File: src/rtl/mmu_req_arbiter.sv
// Arbitrates L1I and L1D line requests onto the single l1mmu port, one transaction at a time.
// Optional round-robin tie-breaking is enabled by defining MMU_ARB_ROUND_ROBIN_EN.
module mmu_req_arbiter #(
    parameter int ADDR_W = 32,
    parameter int LINE_W = 256
) (
    input  logic              sys_clk,
    input  logic              rst_n,
    input  logic              ic_req_read,
    input  logic [ADDR_W-1:0] ic_req_addr,
    output logic              ic_done,
    output logic [LINE_W-1:0] ic_read_data,
    input  logic              dc_req_read,
    input  logic              dc_req_write,
    input  logic [ADDR_W-1:0] dc_req_addr,
    input  logic [LINE_W-1:0] dc_write_data,
    output logic              dc_done,
    output logic [LINE_W-1:0] dc_read_data,
    output logic              mmu_req_read,
    output logic              mmu_req_write,
    output logic [ADDR_W-1:0] mmu_req_addr,
    output logic [LINE_W-1:0] mmu_write_data,
    input  logic              mmu_done,
    input  logic [LINE_W-1:0] mmu_read_data,
    output logic              busy
);

    typedef enum logic [1:0] {
        IDLE    = 2'd0,
        SERVE_I = 2'd1,
        SERVE_D = 2'd2,
        RESP    = 2'd3
    } state_t;

    state_t              state_q, state_d;
    logic                req_read_q, req_read_d;
    logic                req_write_q, req_write_d;
    logic [ADDR_W-1:0]   addr_q, addr_d;
    logic [LINE_W-1:0]   wdata_q, wdata_d;
    logic [LINE_W-1:0]   ic_rdata_q, ic_rdata_d;
    logic [LINE_W-1:0]   dc_rdata_q, dc_rdata_d;
    logic                ic_done_q, ic_done_d;
    logic                dc_done_q, dc_done_d;
    logic                busy_q, busy_d;

    logic ic_req;
    logic dc_req;
    logic grant_dc;

    assign ic_req = ic_req_read;
    assign dc_req = dc_req_read | dc_req_write;

`ifdef MMU_ARB_ROUND_ROBIN_EN
    // last_grant_q: 1 = D was granted last; a tie goes to the port opposite to it.
    logic last_grant_q, last_grant_d;

    always_comb begin
        grant_dc = dc_req & (~ic_req | ~last_grant_q);
    end

    always_comb begin
        last_grant_d = last_grant_q;
        if (state_q == IDLE && (ic_req || dc_req)) begin
            last_grant_d = grant_dc;
        end
    end

    always_ff @(posedge sys_clk) begin
        if (!rst_n) begin
            last_grant_q <= 1'b1;
        end else begin
            last_grant_q <= last_grant_d;
        end
    end
`else
    always_comb begin
        grant_dc = dc_req;
    end
`endif

    always_comb begin
        state_d     = state_q;
        req_read_d  = req_read_q;
        req_write_d = req_write_q;
        addr_d      = addr_q;
        wdata_d     = wdata_q;
        ic_rdata_d  = ic_rdata_q;
        dc_rdata_d  = dc_rdata_q;
        ic_done_d   = 1'b0;
        dc_done_d   = 1'b0;

        case (state_q)
            IDLE: begin
                if (ic_req || dc_req) begin
                    if (grant_dc) begin
                        state_d     = SERVE_D;
                        addr_d      = dc_req_addr;
                        wdata_d     = dc_write_data;
                        // A simultaneous read+write from L1D is a writeback.
                        req_write_d = dc_req_write;
                        req_read_d  = ~dc_req_write;
                    end else begin
                        state_d     = SERVE_I;
                        addr_d      = ic_req_addr;
                        wdata_d     = '0;
                        req_write_d = 1'b0;
                        req_read_d  = 1'b1;
                    end
                end
            end
            SERVE_I: begin
                if (mmu_done) begin
                    state_d     = RESP;
                    ic_rdata_d  = mmu_read_data;
                    ic_done_d   = 1'b1;
                    req_read_d  = 1'b0;
                    req_write_d = 1'b0;
                end
            end
            SERVE_D: begin
                if (mmu_done) begin
                    state_d     = RESP;
                    dc_rdata_d  = mmu_read_data;
                    dc_done_d   = 1'b1;
                    req_read_d  = 1'b0;
                    req_write_d = 1'b0;
                end
            end
            RESP: begin
                state_d = IDLE;
            end
            default: begin
                state_d = IDLE;
            end
        endcase

        busy_d = (state_d != IDLE);
    end

    always_ff @(posedge sys_clk) begin
        if (!rst_n) begin
            state_q     <= IDLE;
            req_read_q  <= 1'b0;
            req_write_q <= 1'b0;
            addr_q      <= '0;
            wdata_q     <= '0;
            ic_rdata_q  <= '0;
            dc_rdata_q  <= '0;
            ic_done_q   <= 1'b0;
            dc_done_q   <= 1'b0;
            busy_q      <= 1'b0;
        end else begin
            state_q     <= state_d;
            req_read_q  <= req_read_d;
            req_write_q <= req_write_d;
            addr_q      <= addr_d;
            wdata_q     <= wdata_d;
            ic_rdata_q  <= ic_rdata_d;
            dc_rdata_q  <= dc_rdata_d;
            ic_done_q   <= ic_done_d;
            dc_done_q   <= dc_done_d;
            busy_q      <= busy_d;
        end
    end

    assign mmu_req_read   = req_read_q;
    assign mmu_req_write  = req_write_q;
    assign mmu_req_addr   = addr_q;
    assign mmu_write_data = wdata_q;
    assign ic_done        = ic_done_q;
    assign dc_done        = dc_done_q;
    assign ic_read_data   = ic_rdata_q;
    assign dc_read_data   = dc_rdata_q;
    assign busy           = busy_q;

endmodule

File: config.mk
export PLATFORM = asap7
export DESIGN_NAME = mmu_req_arbiter
export DESIGN_NICKNAME = d
export VERILOG_FILES = /design/src/rtl/mmu_req_arbiter.sv
export SDC_FILE = /design/constraint.sdc
export NUM_CORES = 2
export LEC_CHECK = 0
export BUFFER_PORTS_ARGS = -buffer_cell BUFx2_ASAP7_75t_R
export CORE_AREA = 1.2 1.2 45.9 46.1
export CORNER = WC
export DETAILED_ROUTE_END_ITERATION = 16
export DIE_AREA = 0 0 47.1 47.3
export PLACE_DENSITY = 0.55
export SLEW_MARGIN = 0
export SYNTH_ARGS = -nofsm -noshare
export SYNTH_HDL_FRONTEND = slang
export SYNTH_SLANG_ARGS = --single-unit
export TNS_END_PERCENT = 100
File: constraint.sdc
# times in ps, capacitances in fF
create_clock -name sys_clk -period 360 [get_ports sys_clk]
set_input_delay 36 -clock sys_clk [delete_from_list [all_inputs] [get_ports sys_clk]]
set_output_delay 36 -clock sys_clk [all_outputs]
set_load 3 [all_outputs]
# Word level (Yosys, flattened, before mapping)
# Index checks and enable logic that the tools add are counted.
# Widths: inputs -> output; s select.
# classes
muxes,14
n_reduce_logical,11
bitwise,2
eq_ne,5
# op_table
op,n
$mux 256,1
$mux 32,1
$reduce_and 2->1,5
$mux 1,6
$mux 2,3
$pmux 2 s3,1
$eq 2x2->1 const B,2
$pmux 1 s2,2
$reduce_bool 2->1,2
$reduce_and 3->1,1
$eq 2x1->1 const B,1
$logic_not 2->1,1
$ne 2x1->1 const B,1
$ne 2x2->1 const B,1
$reduce_or 2->1,1
$logic_or 1x1->1,1
$not 1->1,1
$or 1x1->1,1
# totals
word_cells,42
inputBits,582
output_inout_bits,805
ff_bits,807

# Longest topological paths before layout
# logic_depth
ltp_word,5
mapped_depth,7
mapped_depth_nobuf,3

# Worst setup path before layout
# No wires, ideal clock.
# synth_path
path_type,flip-flop to flip-flop
from,register state_q[0]
to,register ic_rdata_q[100] (netlist: ic_read_data[100])
setup_time_ps,27.3
setup_slack_ps,-27.3
arrival_ps,360.0
path_buffers,3
path_stages_with_launch,7
synth_period_minus_slack_ps,387.3
required_time_ps,332.7
cell_sequence,DFFHQNx1 INVx1 AND3x1 BUFx3 BUFx3 OA211x2 BUFx3
# synth_via
elab_chain_cells,2
# synth_rtl
item,line,source
"start, declared",35,"state_t state_q, state_d;"
"start signal, assigned",153,state_q <= state_d;
$eq 2x1->1,92,case (state_q)
$reduce_and 2->1 (no line),n/a,
"end signal, assigned",158,ic_rdata_q <= ic_rdata_d;
"end, declared",40,"logic [LINE_W-1:0] ic_rdata_q, ic_rdata_d;"
# Every way passes these cells.
# A chain may end at the register's enable or synchronous reset.

# Worst setup path in the final report
# layout_path
from,register state_q[1]
to,register wdata_q[239] (netlist: mmu_write_data[239])
# layout_via
elab_chain_cells,2
# layout_rtl
item,line,source
$logic_not 2->1,92,
$reduce_and 2->1 (no line),n/a,
"end signal, assigned",157,wdata_q <= wdata_d;
"end, declared",39,"logic [LINE_W-1:0] wdata_q, wdata_d;"
# Every way passes these cells.

==> impl_summary.md <==
Status
The run finished, with violations left. The final reports fail on setup timing.

Routing
The wire length per cell after detailed routing is 3.21 microns. The number of vias in the routed layout is 49805. The number of DRC violations after detailed routing is 0.

The M2 layer wirelength in the final routing is 7.63 mm. The final routed wirelength across all metal layers is 22.1 mm. In the detailed route, the total length drawn on M4 is 2.86 mm. The count of nets left with antenna violations once routing finished came out at 0.

The number of iterations in the first detailed-routing pass is 4. In the routed layout, each cell is associated on average with a via count of 7.25. The DRC violation total after the first TritonRoute iteration is 1100. The amount of wire on M3 after detailed routing is 10.2 mm.

Critical path
The data arrival time of the worst path is 531 ps. For flop-to-flop paths, the worst setup slack is -48 ps. Traced cell by cell, the critical path runs through OA211x2, BUFx12f, BUFx12f, BUFx6f, AND2x2, OA21x2. The worst-path maximum fanout is 9. The combined buffer and inverter count along the critical path is 3. The slowest library cell on the worst path is DFFHQNx3_ASAP7_75t_R. The largest single stage delay on the critical path is 117 ps. The required arrival time at the worst endpoint is 483 ps. The worst setup path is launched from a flip-flop. STA classifies the critical path endpoint as a flip-flop. By startpoint and endpoint, the worst setup path is classified as flip-flop to flip-flop. The category of cells accounting for the largest share of critical-path delay is compound AO/OA/AOI/OAI gates.

In this design, the critical path's most frequently occurring cell is BUFx12f_ASAP7_75t_R.

Place
Detailed placement finished with a half-perimeter wire length of 16.6 mm. The port buffer count is 1386. At the placement stage, the worst setup path has a slack of -71.5 ps.

At the end of routability-driven placement, the weighted congestion stood at 0.622. The cell count after placement is 5605.

Clock network
The number of clock buffers inserted by TritonCTS is 49. The CTS tree is done. The clock passes through at most 3 buffers. The latest clock arrival within the worst-skew pair is 130 ps.

For this design, the sink count on the clock tree is 807. The count of H-tree levels built during CTS is 2. The clock-pin slew reported for the worst setup and hold paths after clock tree synthesis is 22 ps. The buffer type at the clock tree root is BUFx16f_ASAP7_75t_R.

Synthesis
The mapped cell area is 549 sq um. Synthesis handed over a netlist of 4500 instances. The post-synthesis cell type count is 22. Averaged over all synthesized cells, the footprint is 0.122 sq um. Counting every net in the synthesized netlist gives 5082. The sequential fraction of the synthesis area is 42.9%. The total of flip-flops plus latches after synthesis is 807. The number of synthesis warnings is 1.

Die
During I/O placement, the number of pins put on the boundary was 1387. After floorplanning, the core was sized to cover 1990 sq um. Measured along the y axis, the die boundary spans 47.3 microns. The area of the die is 2230 sq um. In this run the horizontal extent of the chip is 47.1 microns. The number of rows created at floorplan is 165. Once the floorplan was initialized, standard cells occupied 27.6% of the core.

Final layout
The top cell types in the final layout, fill and taps aside, are BUFx2_ASAP7_75t_R (2563), INVx1_ASAP7_75t_R (806), DFFHQNx1_ASAP7_75t_R (805), OA211x2_ASAP7_75t_R (547), OA21x2_ASAP7_75t_R (292). For this run, the number of standard cells in the final layout without fillers is 6874. The layout has 9204 filler cells.

The final layout contains 7006 nets. The layout overhead on the synthesized area is 36.1%. The post-layout utilization of the core is 37.5%. The repair_antennas step left the layout with diodes totalling 0.

The layout cell share with drive strength beyond 1 is 62.0%. The leading cell type in the layout, fill and taps excluded is BUFx2_ASAP7_75t_R.

Timing
The max-slew violation count came to 0. The tightest slew margin relative to the limit is 42.3%. The clock period minus final worst setup slack is 408 ps. The total negative slack is -24862 ps. Across all setup checks in the final design, the least slack found is -48.0 ps. Setup repair after global routing could not meet its margin everywhere. The number of failing setup endpoints in the final timing report is 804.

Hold timing on the final database bottoms out at a slack of 12.6 ps. In the finished design, the share of the clock period the worst path needs comes to 113%. Static timing analysis puts the maximum clock frequency at 2.45 GHz. The setup clock skew after layout is 12.2 ps.

The final hold violation count came to 0. For the pin with the worst max-slew slack, the measured transition is 185 ps.

Power and ir drop
For this design the total switching power over the nets is 1.70 mW. Of the total power, registers draw 39.5%. The cell area power density is 8170 nW/um^2. The internal portion of the total power is 4.38 mW. The leakage component of the power is 10600 nW. The share of power burned in combinational logic is 26.6%.

Of the total power, the share spent switching nets is 28.0%. The peak ir drop on the vdd network is 4.09 mV. The clock share of power is 33.9%.

GRT
The global-route usage over all layers is 11.2%. The leftover overflow at the end of global routing is 0. The wire length of the first global-routing pass is 30.1 mm. The pin count of the biggest net entering global routing is 69. The via count of the first global-routing pass came to 44474.

Min path
The class of the most critical hold timing path is input port to flip-flop.

Flow run
The number of max-cap violations is 0.
synthesized netlist by cell type:
cell | n | area [sq um]
DFFHQNx1_ASAP7_75t_R | 807 | 235
OAI21x1_ASAP7_75t_R | 1 | 0.117
AND3x1_ASAP7_75t_R | 2 | 0.175
AND2x2_ASAP7_75t_R | 259 | 22.7
OA211x2_ASAP7_75t_R | 547 | 63.8
BUFx3_ASAP7_75t_R | 340 | 29.7
AOI21x1_ASAP7_75t_R | 257 | 30.0
AO32x1_ASAP7_75t_R | 1 | 0.117
BUFx4f_ASAP7_75t_R | 4 | 0.467
NAND2x1_ASAP7_75t_R | 1 | 0.0875
OR4x1_ASAP7_75t_R | 256 | 26.1
AO21x1_ASAP7_75t_R | 67 | 5.86
INVx1_ASAP7_75t_R | 807 | 35.3
BUFx2_ASAP7_75t_R | 565 | 41.2
INVx2_ASAP7_75t_R | 2 | 0.117
BUFx6f_ASAP7_75t_R | 28 | 4.08
OA21x2_ASAP7_75t_R | 292 | 29.8
NOR2x1_ASAP7_75t_R | 1 | 0.0875
OR3x1_ASAP7_75t_R | 257 | 22.5
BUFx12f_ASAP7_75t_R | 2 | 0.525
AND4x1_ASAP7_75t_R | 2 | 0.204
NAND2x2_ASAP7_75t_R | 2 | 0.292
power groups by stage:
stage                     Combinational (mW)  Clock, mW  Sequential [mW]
after floorplan                        0.968          0             2.47
after global placement                  1.29          0             2.48
after detailed placement                1.29          0             2.48
after CTS                               1.58       2.08             2.41
after global routing                    1.68       2.15             2.41
final                                   1.62       2.07             2.41
path summary, 6_finish.rpt:
check               startpoint             endpoint  depth (start not counted)
min                      rst_n    dc_read_data[198]                          3
min reg2reg  mmu_write_data[6]    mmu_write_data[6]                          2
max                 state_q[1]  mmu_write_data[239]                          6
max reg2reg         state_q[1]  mmu_write_data[239]                          6
flip-flops by register name, summed over array words and instances (netlist names):
signal,cells
mmu_req_read,1
mmu_write_data,256
state_q,2
mmu_req_addr,32
busy,1
ic_done,1
mmu_req_write,1
dc_read_data,256
ic_read_data,256
dc_done,1
routing by layer:
metal	part of all wire (%)	GRT usage [%]
M2	35	23.8
M3	46	22.4
M4	13	4.97
M5	6.5	3.86
M6	0.014	0
M7	0	0
cell families after synthesis:
logic type | Yosys count | share of synthesized area [%]
AOI/OAI and AO/OA | 1165 | 23.6
buffers and inverters | 1748 | 20.3
and+or+nand+nor | 780 | 13.1
DFF | 807 | 42.9
area by class of cell:
class,count,area (sq um),share of cell area (%)
flip-flops and latches,807,235,31.5
repair buffers,2812,231,30.9
well taps,413,12.0,1.61
inverters,809,35.6,4.77
clock inverters,14,2.45,0.328
clock buffers,74,25.3,3.40
multi-input cells,1945,205,27.5
tightest hold or removal path: cells and delay by family:
kind                   cells  cell delay [ps]
buffers and inverters      2               61
AO/OA/AOI/OAI              1               45
what timing repair did:
item,in CTS,in global routing
gates resized for setup,255,114
cloned,29,14
pin swaps,24,15
hold buffers,1114,0
hold endpoints to repair,802,0
setup buffers,17,10
endpoints found under the setup margin,810,814
per-stage QoR:
stage	cell area (sq um)	total power [mW]
5_1_grt	746	6.24
3_5_place_dp	612	3.76
4_1_cts	738	6.06
3_3_place_gp	612	3.76
2_1_floorplan	550	3.44
6_report	746	6.10
(Power assumes the default switching activity.)
